Note: the PDK is modified. The flow below ran on ASAP7 with modified .lib files, in which the cells' delays, pin capacitances and power were randomly rescaled. The results are therefore not those of the original ASAP7. The other PDK files (.lef, .gds, wire RC) are unchanged.

$ cat src/rtl/rf_pkg.sv
// rf_pkg: shared types and defaults for the parametrised register file.
// Revision: 1.0
`default_nettype none

package rf_pkg;

  localparam int RF_DATA_W  = 8;
  localparam int RF_REG_NUM = 8;

  typedef enum logic [0:0] {
    RF_CLEAR = 1'b0,
    RF_IDLE  = 1'b1
  } rf_state_t;

  // One extra bit so the sweep counter can step past the last index without wrapping.
  function automatic int rf_ctr_w(input int reg_num);
    return $clog2(reg_num) + 1;
  endfunction

endpackage

`default_nettype wire

$ cat src/rtl/reg_file_param_if.sv
// reg_file_param_if: decode/writeback-facing bus of the register file.
// Revision: 1.0
`default_nettype none

interface reg_file_param_if #(
  parameter int DATA_W = 8,
  parameter int ADDR_W = 3
);
  logic              regWrite;
  logic [ADDR_W-1:0] Rs;
  logic [ADDR_W-1:0] Rd;
  logic [DATA_W-1:0] writeValue;
  logic              clearReq;
  logic [DATA_W-1:0] RsVal;
  logic [DATA_W-1:0] RdVal;
  logic              cmpZero;
  logic              cmpEq;
  logic              busy;

  modport master (
    output regWrite, Rs, Rd, writeValue, clearReq,
    input  RsVal, RdVal, cmpZero, cmpEq, busy
  );

  modport slave (
    input  regWrite, Rs, Rd, writeValue, clearReq,
    output RsVal, RdVal, cmpZero, cmpEq, busy
  );
endinterface

`default_nettype wire

$ cat src/rtl/rf_sweep_ctr.sv
// rf_sweep_ctr: index counter for the clear sweep; o_done flags the last register.
// Revision: 1.0
`default_nettype none

module rf_sweep_ctr
  import rf_pkg::*;
#(
  parameter int REG_NUM = RF_REG_NUM,
  parameter int ADDR_W  = $clog2(REG_NUM)
) (
  input  wire logic              clk,
  input  wire logic              rst,
  input  wire logic              i_start,
  input  wire logic              i_en,
  output logic      [ADDR_W-1:0] o_idx,
  output logic                   o_done
);
  localparam int CTR_W = rf_ctr_w(REG_NUM);

  logic [CTR_W-1:0] r_cnt;

  always_ff @(posedge clk) begin
    if (rst || i_start) begin
      r_cnt <= '0;
    end else if (i_en) begin
      r_cnt <= r_cnt + CTR_W'(1);
    end
  end

  assign o_idx  = r_cnt[ADDR_W-1:0];
  assign o_done = (r_cnt == CTR_W'(REG_NUM - 1));

endmodule

`default_nettype wire

$ cat src/rtl/reg_file_param.sv
// reg_file_param: parametrised register file with clear sweep and branch compares.
// Optional macro RF_BYPASS_EN enables same-cycle write-through forwarding. Revision: 1.0
`default_nettype none

module reg_file_param
  import rf_pkg::*;
#(
  parameter int DATA_W   = RF_DATA_W,
  parameter int REG_NUM  = RF_REG_NUM,
  parameter int ADDR_W   = $clog2(REG_NUM),
  parameter bit ZERO_REG = 1'b0
) (
  input wire logic         CLK,
  input wire logic         Reset,
  reg_file_param_if.slave  bus
);
  rf_state_t         r_state;
  rf_state_t         w_state_nxt;
  logic [DATA_W-1:0] r_regs [REG_NUM];
  logic [ADDR_W-1:0] w_idx;
  logic              w_done;
  logic              w_busy;
  logic              w_wr_ok;
  logic              w_rs_zero;
  logic              w_rd_zero;
  logic              w_fwd_rs;
  logic              w_fwd_rd;
  logic [DATA_W-1:0] w_rs;
  logic [DATA_W-1:0] w_rd;

  rf_sweep_ctr #(
    .REG_NUM (REG_NUM),
    .ADDR_W  (ADDR_W)
  ) u_sweep (
    .clk     (CLK),
    .rst     (Reset),
    .i_start ((r_state == RF_IDLE) && bus.clearReq),
    .i_en    (r_state == RF_CLEAR),
    .o_idx   (w_idx),
    .o_done  (w_done)
  );

  always_ff @(posedge CLK) begin
    if (Reset) begin
      r_state <= RF_CLEAR;
    end else begin
      r_state <= w_state_nxt;
    end
  end

  always_comb begin
    w_state_nxt = r_state;
    case (r_state)
      RF_CLEAR: if (w_done)       w_state_nxt = RF_IDLE;
      RF_IDLE:  if (bus.clearReq) w_state_nxt = RF_CLEAR;
      default:                    w_state_nxt = RF_CLEAR;
    endcase
  end

  // Reset is folded in combinationally so outputs are clean before the first edge.
  assign w_busy    = Reset || (r_state != RF_IDLE);
  assign w_rs_zero = ZERO_REG && (bus.Rs == '0);
  assign w_rd_zero = ZERO_REG && (bus.Rd == '0);
  assign w_wr_ok   = !w_busy && bus.regWrite && !w_rd_zero;

  always_ff @(posedge CLK) begin
    if (!Reset) begin
      if (r_state == RF_CLEAR) begin
        r_regs[w_idx] <= '0;
      end else if (w_wr_ok) begin
        r_regs[bus.Rd] <= bus.writeValue;
      end
    end
  end

`ifdef RF_BYPASS_EN
  assign w_fwd_rs = w_wr_ok && (bus.Rs == bus.Rd);
  assign w_fwd_rd = w_wr_ok;
`else
  assign w_fwd_rs = 1'b0;
  assign w_fwd_rd = 1'b0;
`endif

  always_comb begin
    w_rs = w_rs_zero ? '0 : r_regs[bus.Rs];
    w_rd = w_rd_zero ? '0 : r_regs[bus.Rd];
    if (w_fwd_rs) w_rs = bus.writeValue;
    if (w_fwd_rd) w_rd = bus.writeValue;
  end

  assign bus.RsVal   = w_busy ? '0 : w_rs;
  assign bus.RdVal   = w_busy ? '0 : w_rd;
  assign bus.cmpZero = (bus.RsVal == '0);
  assign bus.cmpEq   = (bus.RsVal == bus.RdVal);
  assign bus.busy    = w_busy;

endmodule

`default_nettype wire

$ cat src/flat_wrapper.sv
// flat-port wrapper written by rule: the top's interface ports become plain ports
module reg_file_param_flat import rf_pkg::*;
#(
  parameter int DATA_W   = RF_DATA_W,
  parameter int REG_NUM  = RF_REG_NUM,
  parameter int ADDR_W   = $clog2(REG_NUM),
  parameter bit ZERO_REG = 1'b0
)
  (CLK, Reset, bus_regWrite, bus_Rs, bus_Rd, bus_writeValue, bus_clearReq, bus_RsVal, bus_RdVal, bus_cmpZero, bus_cmpEq, bus_busy);
  reg_file_param_if #(.DATA_W(DATA_W), .ADDR_W(ADDR_W)) bus_i ();
  input wire logic CLK;
  input wire logic Reset;
  input wire logic [$bits(bus_i.regWrite)-1:0] bus_regWrite;
  input wire logic [$bits(bus_i.Rs)-1:0] bus_Rs;
  input wire logic [$bits(bus_i.Rd)-1:0] bus_Rd;
  input wire logic [$bits(bus_i.writeValue)-1:0] bus_writeValue;
  input wire logic [$bits(bus_i.clearReq)-1:0] bus_clearReq;
  output wire logic [$bits(bus_i.RsVal)-1:0] bus_RsVal;
  output wire logic [$bits(bus_i.RdVal)-1:0] bus_RdVal;
  output wire logic [$bits(bus_i.cmpZero)-1:0] bus_cmpZero;
  output wire logic [$bits(bus_i.cmpEq)-1:0] bus_cmpEq;
  output wire logic [$bits(bus_i.busy)-1:0] bus_busy;
  assign bus_i.regWrite = bus_regWrite;
  assign bus_i.Rs = bus_Rs;
  assign bus_i.Rd = bus_Rd;
  assign bus_i.writeValue = bus_writeValue;
  assign bus_i.clearReq = bus_clearReq;
  assign bus_RsVal = bus_i.RsVal;
  assign bus_RdVal = bus_i.RdVal;
  assign bus_cmpZero = bus_i.cmpZero;
  assign bus_cmpEq = bus_i.cmpEq;
  assign bus_busy = bus_i.busy;
  reg_file_param #(.DATA_W(DATA_W), .REG_NUM(REG_NUM), .ADDR_W(ADDR_W), .ZERO_REG(ZERO_REG)) u_core (.CLK(CLK), .Reset(Reset), .bus(bus_i));
endmodule
$ cat config.mk
export PLATFORM = asap7
export DESIGN_NAME = reg_file_param_flat
export DESIGN_NICKNAME = d
export VERILOG_FILES = /design/src/rtl/rf_pkg.sv /design/src/rtl/reg_file_param_if.sv /design/src/rtl/rf_sweep_ctr.sv /design/src/rtl/reg_file_param.sv /design/src/flat_wrapper.sv
export SDC_FILE = /design/constraint.sdc
export NUM_CORES = 1
export LEC_CHECK = 0
export ABC_AREA = 1
export BUFFER_PORTS_ARGS = -buffer_cell BUFx2_ASAP7_75t_R
export CORE_MARGIN = 1.5
export CORE_UTILIZATION = 61
export CORNER = TC
export DETAILED_ROUTE_END_ITERATION = 10
export HOLD_SLACK_MARGIN = 6.0
export PLACE_DENSITY = 0.9
export SKIP_LAST_GASP = 1
export SYNTH_ARGS = -nofsm -noshare
export SYNTH_HDL_FRONTEND = slang
export SYNTH_SLANG_ARGS = --single-unit
export TC_NLDM_LIB_FILES = /design/modified/asap7sc7p5t_AO_RVT_TT_nldm_211120.lib /design/modified/asap7sc7p5t_INVBUF_RVT_TT_nldm_220122.lib /design/modified/asap7sc7p5t_OA_RVT_TT_nldm_211120.lib /design/modified/asap7sc7p5t_SIMPLE_RVT_TT_nldm_211120.lib /design/modified/asap7sc7p5t_SEQ_RVT_TT_nldm_220123.lib
$ cat constraint.sdc
# times in ps, capacitances in fF
create_clock -name CLK -period 410 [get_ports CLK]
set_input_delay 20.5 -clock CLK [delete_from_list [all_inputs] [get_ports CLK]]
set_output_delay 20.5 -clock CLK [all_outputs]
set_load 5 [all_outputs]
$ cat asap7_excerpts/config.mk
# From asap7/config.mk (excerpt)
# A value set with ?= is a default, which the design's own settings replace.
export DONT_USE_CELLS          = *x1p*_ASAP7* *xp*_ASAP7*
export DONT_USE_CELLS          += SDF* ICG*
export IO_PLACER_H             ?= M4
export IO_PLACER_V             ?= M5
export MIN_ROUTING_LAYER       ?= M2
export MIN_CLK_ROUTING_LAYER   ?= M4
export MAX_ROUTING_LAYER       ?= M7
$ cat asap7_excerpts/tech.lef
# From asap7/lef/asap7_tech_1x_201209.lef (excerpt)
LAYER M2
  TYPE ROUTING ;
  DIRECTION HORIZONTAL ;
  WIDTH 0.018 ;
  PITCH 0.045 0.036 ;
END M2
LAYER M3
  TYPE ROUTING ;
  DIRECTION VERTICAL ;
  PITCH 0.036 ;
  WIDTH 0.018 ;
END M3
LAYER M4
  TYPE ROUTING ;
  DIRECTION HORIZONTAL ;
  PITCH 0.048 ;
  WIDTH 0.024 ;
END M4
LAYER M5
  TYPE ROUTING ;
  DIRECTION VERTICAL ;
  PITCH 0.048 ;
  WIDTH 0.024 ;
END M5
LAYER M6
  TYPE ROUTING ;
  DIRECTION HORIZONTAL ;
  PITCH 0.064 ;
  WIDTH 0.032 ;
END M6
LAYER M7
  TYPE ROUTING ;
  DIRECTION VERTICAL ;
  PITCH 0.064 ;
  WIDTH 0.032 ;
  TYPE ROUTING ;
  DIRECTION VERTICAL ;
END M7
# From asap7/lef/asap7sc7p5t_28_R_1x_220121a.lef (excerpt)
SITE asap7sc7p5t
  CLASS CORE ;
  SIZE 0.054 BY 0.270 ;
END asap7sc7p5t
$ cat asap7_excerpts/setRC.tcl
# From asap7/setRC.tcl (excerpt)
# kohm/um and fF/um, for estimates until the routed wires are extracted.
set_layer_rc -layer M2 -resistance 4.62311E-02 -capacitance 1.84542E-01
set_layer_rc -layer M3 -resistance 3.63251E-02 -capacitance 1.53955E-01
set_layer_rc -layer M4 -resistance 2.03083E-02 -capacitance 1.89434E-01
set_layer_rc -layer M5 -resistance 1.93005E-02 -capacitance 1.71593E-01
set_layer_rc -layer M6 -resistance 1.18619E-02 -capacitance 1.76146E-01
set_layer_rc -layer M7 -resistance 1.25311E-02 -capacitance 1.47030E-01
set_wire_rc -signal -resistance 3.23151E-02 -capacitance 1.73323E-01
set_wire_rc -clock -resistance 5.13971E-02 -capacitance 1.44549E-01
$ cat asap7_excerpts/modified/cells.lib
/* modified .lib: these are not the original PDK's values */
/* An excerpt, not the whole library; the values are the modified ones that the flow read. Cells:
   for some kinds of gate, the type with the most instances after synthesis (run 1). Some cells of
   the worst setup path after synthesis (run 1) are included. Delay tables are given for some arcs
   of that path, cut to the rows and columns near its slews and loads. Of an arc's conditions, only
   those that set its delay on the path are kept. The other tables are samples, cut to their first
   index points. Units and nominal conditions, the same in each file, are given once. Other cells,
   attributes and tables are omitted. */
/* /design/modified/asap7sc7p5t_AO_RVT_TT_nldm_211120.lib (modified) */
library (asap7sc7p5t_AO_RVT_TT_nldm_211120) {
  delay_model : table_lookup;
  capacitive_load_unit (1,ff);
  leakage_power_unit : "1pW";
  time_unit : "1ps";
  voltage_unit : "1V";
  input_threshold_pct_fall : 50;
  input_threshold_pct_rise : 50;
  nom_voltage : 0.7;
  output_threshold_pct_fall : 50;
  output_threshold_pct_rise : 50;
  slew_lower_threshold_pct_fall : 10;
  slew_lower_threshold_pct_rise : 10;
  slew_upper_threshold_pct_fall : 90;
  slew_upper_threshold_pct_rise : 90;
  lu_table_template (delay_template_7x7_x1) {
    variable_1 : input_net_transition;
    variable_2 : total_output_net_capacitance;
  }
  cell (AOI21x1_ASAP7_75t_R) {
    area : 0.11664;
    leakage_power () {
      value : 78.7146;
    }
    pin (Y) {
      direction : output;
      function : "(!A1 * !B) + (!A2 * !B)";
      timing () {
        related_pin : "B";
        timing_sense : negative_unate;
        timing_type : combinational;
        when : "(A1 * !A2)";
        cell_rise (delay_template_7x7_x1) {
          index_1 ("5, 10, 20");
          index_2 ("0.36, 0.72, 1.44, 2.88, 5.76");
          values ( \
            "13.379, 15.6197, 20.0179, 28.6415, 45.6888", \
            "15.6631, 17.8662, 22.3443, 31.0259, 48.0723", \
            "19.8772, 22.6185, 27.2431, 35.8252, 52.9275" \
          );
        }
      }
    }
    pin (A1) {
      direction : input;
      capacitance : 1.04577;
    }
    pin (A2) {
      direction : input;
      capacitance : 0.905492;
    }
    pin (B) {
      direction : input;
      capacitance : 1.06631;
    }
  }
}
/* /design/modified/asap7sc7p5t_INVBUF_RVT_TT_nldm_220122.lib (modified) */
library (asap7sc7p5t_INVBUF_RVT_TT_nldm_211120) {
  lu_table_template (delay_template_7x7_x1) {
    variable_1 : input_net_transition;
    variable_2 : total_output_net_capacitance;
  }
  cell (BUFx12f_ASAP7_75t_R) {
    area : 0.26244;
    pin (Y) {
      direction : output;
      function : "A";
      timing () {
        related_pin : "A";
        timing_sense : positive_unate;
        timing_type : combinational;
        cell_rise (delay_template_7x7_x1) {
          index_1 ("5, 10, 20");
          index_2 ("5.76, 11.52");
          values ( \
            "19.4383, 22.7523", \
            "21.7101, 25.0202", \
            "25.8483, 29.1425" \
          );
        }
      }
    }
    pin (A) {
      direction : input;
      capacitance : 1.66344;
    }
  }
  cell (BUFx2_ASAP7_75t_R) {
    area : 0.0729;
    leakage_power () {
      value : 81.8556;
    }
    pin (Y) {
      direction : output;
      function : "A";
    }
    pin (A) {
      direction : input;
      capacitance : 0.379338;
    }
  }
  cell (INVx1_ASAP7_75t_R) {
    area : 0.04374;
    leakage_power () {
      value : 33.2532;
    }
    pin (Y) {
      direction : output;
      function : "!A";
    }
    pin (A) {
      direction : input;
      capacitance : 0.43395;
    }
  }
  cell (INVx2_ASAP7_75t_R) {
    area : 0.05832;
    pin (Y) {
      direction : output;
      function : "!A";
      timing () {
        related_pin : "A";
        timing_sense : negative_unate;
        timing_type : combinational;
        cell_fall (delay_template_7x7_x1) {
          index_1 ("20, 40");
          index_2 ("1.44, 2.88");
          values ( \
            "10.1708, 13.756", \
            "13.3558, 18.3112" \
          );
        }
      }
    }
    pin (A) {
      direction : input;
      capacitance : 0.834967;
    }
  }
}
/* /design/modified/asap7sc7p5t_OA_RVT_TT_nldm_211120.lib (modified) */
library (asap7sc7p5t_OA_RVT_TT_nldm_211120) {
  lu_table_template (delay_template_7x7_x1) {
    variable_1 : input_net_transition;
    variable_2 : total_output_net_capacitance;
  }
  power_lut_template (power_template_7x7_x1) {
    variable_1 : input_transition_time;
    variable_2 : total_output_net_capacitance;
  }
  cell (OAI21x1_ASAP7_75t_R) {
    area : 0.11664;
    leakage_power () {
      value : 112.068;
    }
    pin (Y) {
      direction : output;
      function : "(!A1 * !A2) + (!B)";
      timing () {
        related_pin : "A1";
        timing_sense : negative_unate;
        timing_type : combinational;
        cell_rise (delay_template_7x7_x1) {
          index_1 ("5, 10");
          index_2 ("0.72, 1.44, 2.88");
          values ( \
            "11.9847, 15.2904, 21.8512", \
            "13.7444, 17.0833, 23.6855" \
          );
        }
      }
      internal_power () {
        related_pin : "B";
        when : "(!A1 * A2)";
        rise_power (power_template_7x7_x1) {
          index_1 ("5, 10");
          index_2 ("0.72, 1.44, 2.88");
          values ( \
            "0.510024, 0.515502, 0.524304", \
            "0.495168, 0.505089, 0.508695" \
          );
        }
      }
    }
    pin (A1) {
      direction : input;
      capacitance : 0.94554;
    }
    pin (A2) {
      direction : input;
      capacitance : 0.809622;
    }
    pin (B) {
      direction : input;
      capacitance : 1.06309;
    }
  }
}
/* /design/modified/asap7sc7p5t_SIMPLE_RVT_TT_nldm_211120.lib (modified) */
library (asap7sc7p5t_SIMPLE_RVT_TT_nldm_211120) {
  lu_table_template (delay_template_7x7_x1) {
    variable_1 : input_net_transition;
    variable_2 : total_output_net_capacitance;
  }
  power_lut_template (power_template_7x7_x1) {
    variable_1 : input_transition_time;
    variable_2 : total_output_net_capacitance;
  }
  cell (AND2x4_ASAP7_75t_R) {
    area : 0.1458;
    pin (Y) {
      direction : output;
      function : "(A * B)";
      timing () {
        related_pin : "A";
        timing_sense : positive_unate;
        timing_type : combinational;
        cell_rise (delay_template_7x7_x1) {
          index_1 ("10, 20");
          index_2 ("2.88, 5.76");
          values ( \
            "17.0288, 20.053", \
            "18.9333, 21.9455" \
          );
        }
      }
    }
    pin (A) {
      direction : input;
      capacitance : 0.726202;
    }
    pin (B) {
      direction : input;
      capacitance : 0.700356;
    }
  }
  cell (AND3x1_ASAP7_75t_R) {
    area : 0.08748;
    leakage_power () {
      value : 64.4864;
    }
    pin (Y) {
      direction : output;
      function : "(A * B * C)";
    }
    pin (A) {
      direction : input;
      capacitance : 0.418726;
    }
    pin (B) {
      direction : input;
      capacitance : 0.392641;
    }
    pin (C) {
      direction : input;
      capacitance : 0.392126;
    }
  }
  cell (NAND2x1_ASAP7_75t_R) {
    area : 0.08748;
    leakage_power () {
      value : 56.566;
    }
    pin (Y) {
      direction : output;
      function : "(!A) + (!B)";
      timing () {
        related_pin : "A";
        timing_sense : negative_unate;
        timing_type : combinational;
        cell_rise (delay_template_7x7_x1) {
          index_1 ("5, 10, 20");
          index_2 ("0.72, 1.44, 2.88");
          values ( \
            "13.1789, 16.9435, 24.286", \
            "15.3575, 19.2456, 26.5636", \
            "20.0034, 23.8182, 31.2269" \
          );
        }
      }
    }
    pin (A) {
      direction : input;
      capacitance : 1.01989;
    }
    pin (B) {
      direction : input;
      capacitance : 1.02004;
    }
  }
  cell (NOR2x1_ASAP7_75t_R) {
    area : 0.08748;
    leakage_power () {
      value : 35.287;
    }
    pin (Y) {
      direction : output;
      function : "(!A * !B)";
      internal_power () {
        related_pin : "B";
        rise_power (power_template_7x7_x1) {
          index_1 ("5, 10");
          index_2 ("0.72, 1.44");
          values ( \
            "0.262293, 0.267434", \
            "0.253977, 0.261887" \
          );
        }
      }
    }
    pin (A) {
      direction : input;
      capacitance : 0.801088;
    }
    pin (B) {
      direction : input;
      capacitance : 0.813744;
    }
  }
  cell (NOR2x2_ASAP7_75t_R) {
    area : 0.1458;
    pin (Y) {
      direction : output;
      function : "(!A * !B)";
      timing () {
        related_pin : "B";
        timing_sense : negative_unate;
        timing_type : combinational;
        cell_rise (delay_template_7x7_x1) {
          index_1 ("10, 20");
          index_2 ("1.44, 2.88");
          values ( \
            "10.7811, 14.032", \
            "13.5467, 17.4509" \
          );
        }
      }
    }
    pin (A) {
      direction : input;
      capacitance : 1.54463;
    }
    pin (B) {
      direction : input;
      capacitance : 1.64066;
    }
  }
  cell (XOR2x2_ASAP7_75t_R) {
    area : 0.16038;
    leakage_power () {
      value : 124.433;
    }
    pin (Y) {
      direction : output;
      function : "(A * !B) + (!A * B)";
      timing () {
        related_pin : "A";
        timing_sense : positive_unate;
        timing_type : combinational;
        when : "!B";
        cell_rise (delay_template_7x7_x1) {
          index_1 ("5, 10");
          index_2 ("1.44, 2.88, 5.76");
          values ( \
            "18.5898, 21.7426, 27.1459", \
            "19.5633, 22.7139, 28.1172" \
          );
        }
      }
    }
    pin (A) {
      direction : input;
      capacitance : 0.939254;
    }
    pin (B) {
      direction : input;
      capacitance : 0.991472;
    }
  }
}
/* /design/modified/asap7sc7p5t_SEQ_RVT_TT_nldm_220123.lib (modified) */
library (asap7sc7p5t_SEQ_RVT_TT_nldm_220123) {
  lu_table_template (delay_template_7x7) {
    variable_1 : input_net_transition;
    variable_2 : total_output_net_capacitance;
  }
  power_lut_template (passive_power_template_7x1) {
    variable_1 : input_transition_time;
  }
  cell (DFFHQNx1_ASAP7_75t_R) {
    area : 0.2916;
    leakage_power () {
      value : 176.897;
    }
    pin (QN) {
      direction : output;
      function : "IQN";
      timing () {
        related_pin : "CLK";
        timing_sense : non_unate;
        timing_type : rising_edge;
        cell_rise (delay_template_7x7) {
          index_1 ("5, 10");
          index_2 ("1.44, 2.88, 5.76");
          values ( \
            "53.3113, 61.4857, 75.1926", \
            "55.0944, 63.2706, 76.9756" \
          );
        }
      }
    }
    pin (CLK) {
      direction : input;
      capacitance : 0.484231;
      internal_power () {
        when : "(!D * !QN)";
        fall_power (passive_power_template_7x1) {
          index_1 ("5, 10");
          values ( \
            "0.516453, 0.513365" \
          );
        }
      }
    }
    pin (D) {
      direction : input;
      capacitance : 0.569998;
    }
    ff (IQN,IQNN) {
      clocked_on : "CLK";
      next_state : "!D";
    }
  }
}
# results with the modified .lib
# Word-level counts from Yosys, hierarchy flattened
# Memories as Yosys holds them, arrays and structs flattened.
# Index checks and enable logic that the tools add are counted.
# W data, S select, Z words.
[totals] regBits=5 word_cells=29 ram_bits=64 output_inout_bits=19 input_bits=18 n_memories=1
[classes] bitwise=1 n_mux=15 addsub=1 eq_ne=2 n_reduce_logical=7
[mem_list] memory="u_core.r_regs" depth=8 word_bits=8 rd=2 rd_ports_with_merged_regs=0 write_ports=1 line_no="reg_file_param.sv:19" source="logic [DATA_W-1:0] r_regs [REG_NUM];"
[op_table] cell="$mux W8" n=3
[op_table] cell="$mux W1" n=10
[op_table] cell="$eq A8 B8 Y1" n=1
[op_table] cell="$logic_not A8 Y1" n=1
[op_table] cell="$reduce_or A8 Y1" n=1
[op_table] cell="$add A4 B1 Y4 const B" n=1
[op_table] cell="$eq A4 B3 Y1 const B" n=1
[op_table] cell="$mux W3" n=1
[op_table] cell="$logic_and A1 B1 Y1" n=2
[op_table] cell="$logic_or A1 B1 Y1" n=2
[op_table] cell="$pmux W1 S2" n=1
[op_table] cell="$logic_not A1 Y1" n=1
[op_table] cell="$not A1 Y1" n=1

# Depth between registers and ports, before layout
# Gate-level depths: netlist (run 1).
[depth] word_depth=10 mapped_depth=12

# Cells and area by module
# A second synthesis (run 1) with hierarchy kept.
[hier_totals] cells_unflattened=646 area_unflattened_um2=72.885
[modules_own_cells] mod="reg_file_param" cells_each=617 area_each_um2=69.445 n_inst=1 seq_area_each_um2=18.954
[modules_own_cells] mod="rf_sweep_ctr" cells_each=29 area_each_um2=3.441 n_inst=1 seq_area_each_um2=1.166

# Least setup slack after synthesis (run 1)
# Ideal clock, no wire load.
[synth_timing] path_type="register -> register" startpoint="register u_core.r_state" endpoint="memory u_core.r_regs[3][5]" t_required_ps=388.8 setup_time_ps=21.2 stages_incl_launch_ff=13 slack_ps=99.6 arrival_time_ps=289.2 cell_sequence="DFFHQNx1 -> NOR2x2 -> BUFx12f -> AND3x1 -> AOI21x1 -> INVx2 -> NOR2x2 -> BUFx6f -> AND2x4 -> BUFx12f -> BUFx12f -> NOR2x2 -> AOI21x1"
[synth_via] elab_chain_cells=10
[synth_lines] item="start, declared" line_no="reg_file_param.sv:17" source="rf_state_t r_state;"
[synth_lines] item="start signal, assigned" line_no="reg_file_param.sv:47" source="r_state <= w_state_nxt;"
[synth_lines] item="$not A1 Y1"
[synth_lines] item="$logic_or A1 B1 Y1" line_no="reg_file_param.sv:61" source="assign w_busy = Reset || (r_state != RF_IDLE);"
[synth_lines] item="$logic_not A1 Y1" line_no="reg_file_param.sv:64" source="assign w_wr_ok = !w_busy && bus.regWrite && !w_rd_zero;"
[synth_lines] item="$logic_and A1 B1 Y1" line_no="reg_file_param.sv:64"
[synth_lines] item="$mux W1" line_no="reg_file_param.sv:70" source="end else if (w_wr_ok) begin"
[synth_lines] item="$mux W1" line_no="reg_file_param.sv:68" source="if (r_state == RF_CLEAR) begin"
[synth_lines] item="$mux W1" line_no="reg_file_param.sv:67" source="if (!Reset) begin"
[synth_lines] item="$mux W1 (not written as such)" line_no="reg_file_param.sv:71" source="r_regs[bus.Rd] <= bus.writeValue;"
[synth_lines] item="$reduce_or A8 Y1 (no line)"
[synth_lines] item="$mux W8 (no line), or another cell as far along"
[synth_lines] item="end, declared" line_no="reg_file_param.sv:19"
# Parallel ways exist; a longest one is shown, timed or not.

# Worst setup path in the final report (run 1)
[layout_timing] startpoint="register u_core.r_state" endpoint="output bus_cmpEq"
[layout_via] elab_chain_cells=4
[layout_lines] item="$not A1 Y1 (*)"
[layout_lines] item="$logic_or A1 B1 Y1 (*)" line_no="reg_file_param.sv:61"
[layout_lines] item="$mux W8 (on tied branches)" line_no="reg_file_param.sv:91, reg_file_param.sv:92"
[layout_lines] item="$eq A8 B8 Y1 (*)" line_no="reg_file_param.sv:94" source="assign bus.cmpEq = (bus.RsVal == bus.RdVal);"
[layout_lines] item="end, declared" line_no="flat_wrapper.sv:21" source="output wire logic [$bits(bus_i.cmpEq)-1:0] bus_cmpEq;"
# Mark *: on every way between the ends. The rest lies on a longest branch, timed or not.

# The excerpt's cells in the synthesized netlist (run 1)
[synth_cell_usage] cell_type="OAI21x1" n=112 area_um2=13.064
[synth_cell_usage] cell_type="NOR2x1" n=102 area_um2=8.923
[synth_cell_usage] cell_type="INVx1" n=85 area_um2=3.718
[synth_cell_usage] cell_type="AND3x1" n=79 area_um2=6.911
[synth_cell_usage] cell_type="DFFHQNx1" n=69 area_um2=20.120
[synth_cell_usage] cell_type="NAND2x1" n=69 area_um2=6.036
[synth_cell_usage] cell_type="AOI21x1" n=36 area_um2=4.199
[synth_cell_usage] cell_type="BUFx2" n=21 area_um2=1.531
[synth_cell_usage] cell_type="XOR2x2" n=8 area_um2=1.283
[synth_cell_usage] cell_type="NOR2x2" n=8 area_um2=1.166
[synth_cell_usage] cell_type="BUFx12f" n=5 area_um2=1.312
[synth_cell_usage] cell_type="AND2x4" n=2 area_um2=0.292
[synth_cell_usage] cell_type="INVx2" n=2 area_um2=0.117
[synth_cell_usage] cell_type="other types (11)" n=41 area_um2=4.097
[synth_cell_usage] cell_type="total" n=639 area_um2=72.769

# Slew, load and delay along the worst setup path after synthesis (run 1)
# Ideal clock, no wire load.
[synth_path_start] path_type="register -> register" launch_clk_at_ps=0.0
[synth_path_arcs] cell_type="DFFHQNx1" pins="CLK -> QN" edges="rise -> rise" input_transition_ps=0.0 fanout=3 load_cap_fF=2.32 cell_delay_ps=56.5
[synth_path_arcs] cell_type="NOR2x2" pins="A -> Y" edges="rise -> fall" input_transition_ps=33.3 fanout=2 load_cap_fF=2.68 cell_delay_ps=21.4
[synth_path_arcs] cell_type="BUFx12f" pins="A -> Y" edges="fall -> fall" input_transition_ps=21.8 fanout=10 load_cap_fF=7.40 cell_delay_ps=29.2
[synth_path_arcs] cell_type="AND3x1" pins="A -> Y" edges="fall -> fall" input_transition_ps=12.6 fanout=1 load_cap_fF=1.06 cell_delay_ps=14.9
[synth_path_arcs] cell_type="AOI21x1" pins="B -> Y" edges="fall -> rise" input_transition_ps=8.8 fanout=2 load_cap_fF=1.65 cell_delay_ps=23.0
[synth_path_arcs] cell_type="INVx2" pins="A -> Y" edges="rise -> fall" input_transition_ps=37.7 fanout=1 load_cap_fF=1.63 cell_delay_ps=13.6
[synth_path_arcs] cell_type="NOR2x2" pins="B -> Y" edges="fall -> rise" input_transition_ps=14.7 fanout=2 load_cap_fF=1.23 cell_delay_ps=11.6
[synth_path_arcs] cell_type="BUFx6f" pins="A -> Y" edges="rise -> rise" input_transition_ps=14.8 fanout=10 load_cap_fF=4.33 cell_delay_ps=24.6
[synth_path_arcs] cell_type="AND2x4" pins="A -> Y" edges="rise -> rise" input_transition_ps=13.8 fanout=1 load_cap_fF=1.66 cell_delay_ps=16.5
[synth_path_arcs] cell_type="BUFx12f" pins="A -> Y" edges="rise -> rise" input_transition_ps=7.6 fanout=7 load_cap_fF=6.55 cell_delay_ps=21.1
[synth_path_arcs] cell_type="BUFx12f" pins="A -> Y" edges="rise -> rise" input_transition_ps=12.8 fanout=10 load_cap_fF=10.65 cell_delay_ps=25.7
[synth_path_arcs] cell_type="NOR2x2" pins="B -> Y" edges="rise -> fall" input_transition_ps=17.1 fanout=1 load_cap_fF=1.06 cell_delay_ps=11.2
[synth_path_arcs] cell_type="AOI21x1" pins="B -> Y" edges="fall -> rise" input_transition_ps=16.5 fanout=1 load_cap_fF=0.57 cell_delay_ps=19.9
[synth_capture] arrival_time_ps=289.2 t_required_ps=388.8 slack_ps=99.6

# results with the modified .lib
==> summary.md, run 1 <==
| Metric | Value |
|---|---|
| Status | finished, final reports clean |
| Final worst slack | 15.5 ps |
| Register area share after synthesis | 27.6% |
| Most frequent cell after synthesis | OAI21x1 |
| Yosys top cell by area | DFFHQNx1 |
| Yosys warning count | 1 |
| Post-route minimum period | 395 ps |
| Req. time, crit path | 390 ps |
| Clock root cell | BUFx4 |
| Wire length of the first global-routing pass | 2310 um |
| Max cap viols | 0 |
| Clock slew seen by the registers of the worst setup and hold paths | 30 ps |
| WL M3 | 708 um |
| First-pass DRT Iterations | 3 |
| Fin nets | 674 |
| Leak Pwr | 42.2 nW |
| CP cell instances | NOR2x2, BUFx12f, OAI21x1, NOR2x1, XOR2x2, NOR2x1, AND2x2, AND2x2, BUFx2 |
| M2 WL | 539 um |
| Cell area power density | 8680 nW/um^2 |
| Synthesized netlist cell count | 639 |
| Peak VDD IR | 3.90 mV |
| CP arrival | 374 ps |
| Worst setup EP type | primary output |
| Layout cell share with drive strength beyond 1 | 15.9% |
| Routed wire per std cell | 1.95 um |
| Slew margin rel. | 42.8% |
| Std-Cell Rows | 40 |
| Critical path type | register to primary output |
| Hold Path Origin | bus_regWrite |
| CP max stage cell | DFFHQNx1 |
| Reg2reg path depth | 9 |
| Count of cell types in the netlist | 24 |
| Die footprint | 194 um^2 |
| Chip Width | 13.9 um |
| Slew Viols, Final | 0 |
| CTS Sinks | 69 |
| Core Area | 118 um^2 |
| Critical path buffer and inverter count | 2 |
| Hold Path Sink | u_core.r_regs[0][2] |
| Origin of the critical flop-to-flop path | u_core.r_state |
| RD Place Congestion | 0.587 |
| Total GRT Usage | 9.16% |
| Peak Freq | 2.53 GHz |
| Hold Crit Depth | 5 |
| Synthesized area | 72.8 um^2 |
| Top_reg_cell synth | DFFHQNx1 |
| Worst reg2reg path endpoint | u_core.r_regs[2][3] |
| RSZ-0062 raised after global routing | false |
| Remaining DRCs | 0 |
| Synth async-reset ratio | 0% |
| Setup_tns | 0 ps |
| Delay-heaviest family, CP | simple AND/OR/NAND/NOR gates |
| Multi-input gate area | 43.4 um^2 |
| Net Count, Synth | 657 |
| Synth area leaders | DFFHQNx1 (28%), OAI21x1 (18%), NOR2x1 (12%), AND3x1 (9.5%), NAND2x1 (8.3%) |
| Antenna-violating nets left | 0 |
| Via/cell ratio | 7.02 |
| Grt ovf | 0 |
| CTS Buf Count | 9 |
| CP Max Fanout | 18 |
| Crit start category | register |
| M4 Wirelength | 180 um |
| FF+latch area | 20.1 um^2 |
| CTS max path bufs | 2 |
| Slew @ Worst Pin | 183 ps |
| Initial Utilization | 61.8% |
| CP peak stage delay | 67 ps |
| Post-synth top area share | 27.6% |
| Post-DP HPWL | 1110 um |
| DR iter-0 viols | 120 |
| Largest net degree at the start of global routing | 34 |
| WL final | 1450 um |
| Ant diodes | 0 |
| Hold Vio Cnt, Final | 0 |
| Post-CTS setup buffer count | 0 |
| Die height | 13.9 um |
| Top cells by count, synth | OAI21x1 (112), NOR2x1 (102), INVx1 (85), AND3x1 (79) |
| Final setup violation count | 0 |
| Fin Clk Skew | 4.96 ps |
| IO Count | 37 |
| P&R area growth vs syn | 5.19% |
| Pre-CTS setup slack | 67.6 ps |
| Fill cell count | 628 |
| Period utilization | 96.2% |
| Worst min path class | primary input to register |
| R2R setup slack | 62 ps |
| Vias in the first global route | 4670 |
| Flop and latch count out of synthesis | 69 |
| Number of port buffers | 36 |
| CTS tree | built |
| H-tree levels | 3 |
| Syn Area/Cell | 0.114 um^2 |
| Via count | 5204 |
| Worst skew pair latency | 79 ps |
## sequential cells by signal, indices dropped and copies added, names as in the netlist
name	flops
u_core.u_sweep.r_cnt	4
u_core.r_regs	64
u_core.r_state	1
## final cells by class
cell class                 instances  area share (%)
clock buffer                      13            2.27
timing repair buffer              54            6.06
clock inverter                     3           0.381
inverter                          89            5.24
multi-input combinational        433            56.7
tap                               80            3.05
sequential                        69            26.3
## kinds of logic (layout without fill, tap and decap cells)
group	after synthesis	in the layout	share of synthesized area [%]
simple gates	273	273	33.7
compound gates	152	152	24.2
buf+inv	137	159	12.7
flops	69	69	27.6
xor+xnor	8	8	1.76
## what timing repair did
item | 4_1_cts | 5_1_grt
hold endpoints to repair | 35 | 0
resized for setup | 0 | 1
hold buffers | 10 | 0
setup endpoints to repair | 0 | 1
## routing by layer
metal  track usage (%)  vias up  share of wire, %
M1                   -     2052                 -
M2                21.6     2819                37
M3                18.2      311                49
M4                3.03       22                12
M5                1.67        0               1.3
M6                   0        0                 0
M7                   0        -                 0
## per-stage QoR
stage	std cells	util (%)	power, mW	instance area [um^2]	hold WS, ps
2_1_floorplan	639	-	0.482	72.8	52.3
3_3_place_gp	715	62.5	0.496	73.7	60.7
3_5_place_dp	715	62.5	0.502	73.7	61.8
4_1_cts	741	64.9	0.664	76.4	8.00
5_1_grt	741	65.0	0.684	76.5	7.27
6_report	741	65.0	0.665	76.5	10.5
## worst register-to-register path, delay by kind of cell, from the launching register on
kind | cells | stage delay [ps]
buf+inv | 2 | 60
flops | 1 | 67
simple gates | 5 | 159
compound gates | 2 | 45
## layout by cell type (no fill, tap or decap), drive strengths merged
cell	n
AND4	2
BUF	67
DFFHQN	69
OA21	2
NOR2	110
AND2	13
AOI21	36
OAI21	112
XOR2	8
NAND2	69
INV	92
AND3	79
AO21	2
## how the worst max path moves through the flow
| stage | start | end | cells past startpoint |
|---|---|---|---|
| 2_1_floorplan | u_core.r_state | u_core.r_regs[3][5] | 12 |
| 3_3_place_gp | u_core.r_state | u_core.r_regs[2][0] | 9 |
| 3_5_place_dp | u_core.r_state | u_core.r_regs[2][7] | 9 |
| 4_1_cts | u_core.r_state | bus_cmpEq | 9 |
| 5_1_grt | u_core.r_state | bus_cmpEq | 9 |
| 6_report | u_core.r_state | bus_cmpEq | 9 |
## power by group
part / switching, mW / internal (mW) / leakage [nW]
clock: 0.0710 / 0.0970 / 1.61
combinational: 0.115 / 0.101 / 28.6
sequential: 0.0301 / 0.250 / 12.0
total: 0.217 / 0.448 / 42.2
Note: power is estimated with default switching activity, not from simulation.
==> inputs of run 2 (changes only) <==
==> constraint.sdc (replaced) <==
# times in ps, capacitances in fF
create_clock -name CLK -period 370 [get_ports CLK]
set_input_delay 18.5 -clock CLK [delete_from_list [all_inputs] [get_ports CLK]]
set_output_delay 18.5 -clock CLK [all_outputs]
set_load 5 [all_outputs]
# results with the modified .lib
==> run 2 against run 1 <==
Against the previous run: design area rose by 2.3%; die area did not move; via count rose by 1.1%; clock skew fell by 0.62 ps; combinational power rose by 12%; utilization rose by 1.5 points; clock-buffer cell count did not move; critical path depth did not move; critical path type unchanged; final cell count rose by 1.6%; critical endpoint unchanged; power rose by 9.0%.
==> summary.md, run 2 (same netlist as run 1, synthesis figures left out) <==
| Metric | Value |
|---|---|
| Largest register FFs | 64 (unchanged) |
| Max cap viols | 0 (unchanged) |
| CTS Buf Count | 9 (unchanged) |
| Chip Width | 13.9 um (unchanged) |
| Fin Clk Skew | 4.34 ps (-0.620 ps) |
| Non-filler cells, final | 753 (+1.6%) |
| H-tree levels | 3 (unchanged) |
| Remaining DRCs | 0 (unchanged) |
| First-pass DRT Iterations | 4 (+1) |
| Worst setup EP type | primary output |
| Initial Utilization | 61.8% (unchanged) |
| Placed Area | 73.7 um^2 (unchanged) |
| CP Max Fanout | 7 (-11) |
| Layout cell share with drive strength beyond 1 | 17.5% (+1.6 points) |
| Peak VDD IR | 4.91 mV (+26%) |
| Core Area | 118 um^2 (unchanged) |
| Worst reg2reg path endpoint | u_core.r_regs[7][0] |
| Largest Register | u_core.r_regs |
| Die height | 13.9 um (unchanged) |
| Critical path type | register to primary output |
| Slew @ Worst Pin | 177 ps (-6.29 ps) |
| Vias in the first global route | 4846 (+3.8%) |
| Hold Path Sink | u_core.r_regs[0][4] |
| Cell area power density | 9250 nW/um^2 (+6.5%) |
| Req. time, crit path | 352 ps (-38 ps) |
| Leak Pwr | 44.8 nW (+6.2%) |
| Origin of the critical flop-to-flop path | u_core.r_state |
| R2R setup slack | 7 ps (-55 ps) |
| Slew Viols, Final | 0 (unchanged) |
| Hold Path Origin | bus_writeValue[4] |
| Wire length of the first global-routing pass | 2430 um (+5.5%) |
| Antenna-violating nets left | 0 (unchanged) |
| Peak Freq | 2.71 GHz |
| P&R area growth vs syn | 7.65% |
| DR iter-0 viols | 99 (-18%) |
| RSZ-0062 raised after global routing | true |
| Post-DP HPWL | 1160 um (+4.1%) |
| WL final | 1550 um (+7.0%) |
| Crit start category | register |
| Final setup violation count | 0 (unchanged) |
| IO Count | 37 (unchanged) |
| Via count | 5263 (+1.1%) |
| Die footprint | 194 um^2 (unchanged) |
| Clock slew seen by the registers of the worst setup and hold paths | 29 ps (about the same) |
| Period utilization | 99.7% |
| Largest registers | u_core.r_regs: 64 flops, u_core.u_sweep.r_cnt: 4 flops, u_core.r_state: 1 flops |
| Worst min path class | primary input to register |
| Setup_tns | 0 ps (unchanged) |
| Status | finished, final reports clean |
| Worst skew pair latency | 81 ps (+2 ps) |
| Hold Crit Depth | 6 (+1) |
| Largest net degree at the start of global routing | 34 (unchanged) |
| Std-Cell Rows | 40 (unchanged) |
| Number of port buffers | 36 (unchanged) |
| Via/cell ratio | 6.99 (-0.48%) |
| Total GRT Usage | 9.77% (+0.61 points) |
| Reg2reg path depth | 9 (unchanged) |
| Fin nets | 686 (+1.8%) |
| Grt ovf | 0 (unchanged) |
| CTS Sinks | 69 (unchanged) |
| Ant diodes | 0 (unchanged) |
| Routed wire per std cell | 2.06 um (+5.3%) |
| Overall Power | 0.725 mW (+9.0%) |
| Most common library cell in the layout ignoring fill and taps | OAI21x1 |
| Post-route minimum period | 369 ps |
| RD Place Congestion | 0.586 (-0.19%) |
| CTS max path bufs | 2 (unchanged) |
| Commonest cells after routing, fill and taps aside | OAI21x1 (112), NOR2x1 (101), INVx1 (85) |
| CP arrival | 351 ps (-23 ps) |
| Clock root cell | BUFx4 |
| CTS tree | built |
| Inst Count DP | 715 (unchanged) |
| Hold Vio Cnt, Final | 0 (unchanged) |
| Post-route cell area | 78.3 um^2 (+2.3%) |
| Slew margin rel. | 44.8% (+2.0 points) |
run 2: cell types whose count changed in the layout (fill, tap and decap cells not counted), moves of 2 or more:
cell / delta
BUFx10: -3
BUFx5: +3
BUFx2: +2
BUFx6f: +9
run 2: final cells by class:
| type | instances | area [um^2] |
|---|---|---|
| sequential | 69 | 20.1 |
| fill | 563 | 39.5 |
| timing repair buffer | 66 | 6.36 |
| inverter | 89 | 4.01 |
| clock buffer | 13 | 1.47 |
| tap | 80 | 2.33 |
| multi-input combinational | 433 | 43.5 |
| clock inverter | 3 | 0.510 |
run 2: how the worst max path moves through the flow:
stage	startpoint	endpoint	slack (ps)
floorplan	u_core.r_state	u_core.r_regs[3][5]	60
finish	u_core.r_state	bus_cmpEq	1
CTS	u_core.r_state	bus_cmpEq	-3
global route	u_core.r_state	bus_cmpEq	-10
detailed placement	bus_Rd[1]	u_core.r_regs[1][7]	34
global placement	bus_Rs[0]	bus_cmpEq	42
run 2: through the flow:
step | hold WS, ps | setup slack, ps | util (%)
after floorplan | 50.3 | 59.6 | -
after global placement | 60.9 | 41.6 | 62.5
after detailed placement | 61.7 | 33.9 | 62.5
after CTS | 7.16 | -3.28 | 65.8
after global routing | 6.18 | -10.1 | 66.5
final | 10.4 | 0.953 | 66.5
run 2: repair_timing:
action	in CTS	in global routing
hold buffers	12	2
resized for setup	8	7
setup endpoints to repair	1	2
pin swaps	2	6
setup buffers	4	2
hold endpoints to repair	40	2
gates cloned	2	0
run 2: metal layers:
layer / GRT usage, % / wire [um]
M7: 0 / 0
M2: 22.8 / 568
M6: 0 / 0
M5: 2.48 / 29
M4: 2.99 / 187
M3: 19.2 / 763
run 2: power breakdown:
| group | total, mW | leakage (nW) | internal [mW] | switching [mW] |
|---|---|---|---|---|
| Sequential | 0.311 | 12.0 | 0.277 | 0.0346 |
| Clock | 0.169 | 1.39 | 0.0904 | 0.0789 |
| Combinational | 0.244 | 31.4 | 0.114 | 0.130 |
| Total | 0.725 | 44.8 | 0.481 | 0.244 |
run 2: worst max-delay path, cell delays in order, from the launching register on:
cell and delay (ps):
DFFHQNx1 67, NOR2x2 31, BUFx6f 39, OAI21x1 12, NOR2x1 20, XOR2x2 32
NOR2x1 11, AND2x2 17, AND2x4 16, BUFx12f 21
==> inputs of run 3 (changes only) <==
--- a/config.mk
+++ b/config.mk
@@ -5,7 +5,6 @@
 export SDC_FILE = /design/constraint.sdc
 export NUM_CORES = 1
 export LEC_CHECK = 0
-export ABC_AREA = 1
 export BUFFER_PORTS_ARGS = -buffer_cell BUFx2_ASAP7_75t_R
 export CORE_MARGIN = 1.5
 export CORE_UTILIZATION = 61
@@ -13,7 +12,9 @@
 export DETAILED_ROUTE_END_ITERATION = 10
 export HOLD_SLACK_MARGIN = 6.0
 export PLACE_DENSITY = 0.9
+export SETUP_SLACK_MARGIN = 40.0
 export SKIP_LAST_GASP = 1
+export SLEW_MARGIN = 15
 export SYNTH_ARGS = -nofsm -noshare
 export SYNTH_HDL_FRONTEND = slang
 export SYNTH_SLANG_ARGS = --single-unit
# results with the modified .lib
==> run 3 against run 2 <==
Against the previous run: the run now ends with setup timing unresolved; highest routed layer unchanged; wire length is 3.0% higher; design area is 0.97% higher; first-iteration DRC count up 60%; non-clock buffer count rose by 15.
==> summary.md, run 3 <==
| Metric | Value |
|---|---|
| Fill cell count | 531 (-5.7%) |
| Count of cell types in the netlist | 30 (+25%) |
| CTS Sinks | 69 (unchanged) |
| Std-Cell Rows | 39 (-2.5%) |
| Hold Slack | 13.6 ps (+3.23 ps) |
| Most common library cell in the layout ignoring fill and taps | DFFHQNx1 |
| Layout cell share with drive strength beyond 1 | 44.6% (+27 points) |
| Yosys warning count | 1 (unchanged) |
| Post-DP HPWL | 1070 um (-7.6%) |
| Peak VDD IR | 6.84 mV (+39%) |
| Worst setup EP type | primary output |
| Critical path buffer and inverter count | 3 (+1) |
| Synth async-reset ratio | 0% (unchanged) |
| Chip Width | 13.7 um (-1.9%) |
| Internal power | 0.609 mW (+27%) |
| Core Area | 112 um^2 (-4.9%) |
| Ant diodes | 0 (unchanged) |
| Period utilization | 111% (+11 points) |
| CP peak stage delay | 68 ps (about the same) |
| Synth area leaders | DFFHQNx1 (29%), AO21x1 (8.8%), NAND2x1 (7.7%), AND2x2 (6.3%), OA211x2 (5.4%) |
| Worst skew pair latency | 82 ps (+2 ps) |
| Logic pwr share | 39.9% (+6.2 points) |
| Hold Vio Cnt, Final | 0 (unchanged) |
| Commonest cells after routing, fill and taps aside | DFFHQNx1 (69), AO21x1 (68), NAND2x1 (57) |
| Multi-input gate area | 44.0 um^2 (+0.97%) |
| Largest net degree at the start of global routing | 25 (-26%) |
| CP arrival | 391 ps (+41 ps) |
| Syn Area/Cell | 0.127 um^2 (+12%) |
| Initial Utilization | 61.9% (+0.15 points) |
| Simple-Gate Fraction of Synth Area | 27.9% (-5.8 points) |
| Final worst slack | -39.8 ps (-40.8 ps) |
| Clock root cell | BUFx4 |
| Grt ovf | 0 (unchanged) |
| Top cells by count, synth | AO21x1 (70), DFFHQNx1 (69), NAND2x1 (61), AND2x2 (50), NOR2x1 (37) |
| Final setup violation count | 11 (+11) |
| Seq pwr share | 41.0% (-2.0 points) |
| Crit start category | register |
| Post-synthesis compound-gate area fraction | 32.1% (+7.9 points) |
| Die footprint | 187 um^2 (-3.7%) |
| CP max stage cell | DFFHQNx1 |
| Yosys top cell by area | DFFHQNx1 |
| Number of port buffers | 36 (unchanged) |
| Synthesized netlist cell count | 544 (-15%) |
| Main combinational cell family by area after synthesis | compound AO/OA/AOI/OAI gates |
| Peak Freq | 2.44 GHz (-10%) |
| Most frequent cell after synthesis | AO21x1 |
| Fin Clk Skew | 5.62 ps (+1.28 ps) |
| Overall Power | 0.862 mW (+19%) |
| Register area share after synthesis | 29.0% (+1.4 points) |
| Worst min path class | primary input to register |
| Clock slew seen by the registers of the worst setup and hold paths | 31 ps (+2 ps) |
| Synthesized area | 69.4 um^2 (-4.7%) |
| RD Place Congestion | 0.576 (-1.8%) |
| Most common cell on crit path | BUFx6f |
| CTS max path bufs | 2 (unchanged) |
| IO Count | 37 (unchanged) |
| CTS tree | built |
| Leak Pwr | 49.6 nW (+11%) |
| Antenna-violating nets left | 0 (unchanged) |
| Flop and latch count out of synthesis | 69 (unchanged) |
| Post-route minimum period | 410 ps (+40.8 ps) |
| DR iter-0 viols | 158 (+60%) |
| Via count | 5290 (+0.51%) |
| H-tree levels | 3 (unchanged) |
| Cell area power density | 10900 nW/um^2 (+18%) |
| Delay-heaviest family, CP | compound AO/OA/AOI/OAI gates |
| Fin nets | 603 (-12%) |
| CP cell instances | NOR2x2, INVx3, BUFx6f, AOI221x1, AO211x2, AND4x1, AND5x2, BUFx6f |
| Vias in the first global route | 4860 (+0.29%) |
| CP Max Fanout | 7 (unchanged) |
| Largest registers | u_core.r_regs: 64 flops, u_core.u_sweep.r_cnt: 4 flops, u_core.r_state: 1 flops |
| Slew margin rel. | 60.9% (+16 points) |
| RSZ-0062 raised after global routing | true |
| Net Count, Synth | 562 (-14%) |
| Largest Register | u_core.r_regs |
| Max cap viols | 0 (unchanged) |
| Total GRT Usage | 10.2% (+0.40 points) |
| Failing checks | setup timing |
| WL final | 1590 um (+3.0%) |
| CTS Buf Count | 9 (unchanged) |
| Req. time, crit path | 352 ps (about the same) |
| XOR/XNOR Fraction of Synth Area | 0.694% (-1.1 points) |
| Wire length of the first global-routing pass | 2390 um (-1.6%) |
| Adder-cell area share of the yosys netlist | 0% (unchanged) |
| Top_reg_cell synth | DFFHQNx1 |
| R2R setup slack | -10 ps (-17 ps) |
| Routed wire per std cell | 2.39 um (+16%) |
| Largest register FFs | 64 (unchanged) |
| Critical path type | register to primary output |
| FF+latch area | 20.1 um^2 (unchanged) |
| Slew @ Worst Pin | 125 ps (-51.4 ps) |
| Die height | 13.7 um (-1.9%) |
| Remaining DRCs | 0 (unchanged) |
| P&R area growth vs syn | 14.0% |
| Status | complete, but fails checks |
| Slew Viols, Final | 0 (unchanged) |
| Clk pwr share | 19.2% (-4.2 points) |
| First-pass DRT Iterations | 4 (unchanged) |
| Sw power | 0.253 mW (+3.8%) |
| Via/cell ratio | 7.92 (+13%) |
| Post-synth top area share | 29.0% (+1.4 points) |
| Switching share of power | 29.3% (-4.3 points) |
==> run 3: cell count changes after synthesis, moves of 33 or more <==
| cell | change |
|---|---|
| OAI21x1 | -106 |
| AO21x1 | +68 |
| NOR2x1 | -65 |
| AND3x1 | -63 |
| INVx1 | -61 |
| AND2x2 | +39 |
| OA21x2 | +33 |
==> run 3: per-stage QoR <==
step                TNS, ps  util [%]  instances  worst slack, ps  instance area [um^2]
CTS                   -54.6      68.6        663            -38.5                  76.8
floorplan                 0         -        544             44.0                  69.4
global placement          0      62.9        620             13.8                  70.5
finish                 -111      70.6        668            -39.8                  79.1
global route           -289      70.6        668            -50.4                  79.1
detailed placement        0      62.9        620             8.56                  70.5
==> run 3: logic make-up (layout without fill, tap and decap cells) <==
logic type | Yosys count | in the layout
flip-flops | 69 | 69
AND/OR/NAND/NOR | 205 | 207
XOR/XNOR | 3 | 3
buffers and inverters | 79 | 123
AO/OA/AOI/OAI | 188 | 188
==> run 3: worst paths after layout <==
path                                          start             endpoint  cells after the start
worst max register to register       u_core.r_state  u_core.r_regs[2][2]                     10
worst min register to register  u_core.r_regs[4][0]  u_core.r_regs[4][0]                      2
worst max-delay path                 u_core.r_state            bus_cmpEq                      8
worst min-delay path              bus_writeValue[7]  u_core.r_regs[6][7]                      4
==> run 3: metal layers <==
layer	track usage [%]	wire length, um	part of all wire, %
M5	2.46	46	2.9
M2	21.3	492	31
M7	0	0	0
M4	3.62	224	14
M6	0	0	0
M3	21.8	831	52
==> run 3: repair_timing <==
item / in CTS / in global routing
pin swaps: 22 / 38
resized for setup: 43 / 42
setup endpoints to repair: 60 / 82
gates cloned: 3 / 3
endpoints found under the hold margin: 63 / 0
hold buffers: 12 / 0
setup buffers: 12 / 2
==> run 3: power groups by stage <==
stage | Combinational [mW] | Clock (mW) | Sequential, mW
after floorplan | 0.292 | 0 | 0.350
after global placement | 0.303 | 0 | 0.357
after detailed placement | 0.309 | 0 | 0.358
after CTS | 0.329 | 0.166 | 0.350
after global routing | 0.354 | 0.173 | 0.357
final | 0.344 | 0.165 | 0.353
==> run 3: final cells by class <==
cell class / count / share of cell area (%)
clock inverters: 5 / 0.940
clock buffers: 11 / 1.57
repair buffers: 81 / 12.1
flip-flops and latches: 69 / 25.4
multi-input cells: 398 / 55.6
inverters: 26 / 1.53
well taps: 78 / 2.88
==> run 3: tightest hold or removal path: stages <==
cell and delay (ps):
BUFx2 19, BUFx2 22, AND3x1 23, OA21x2 32
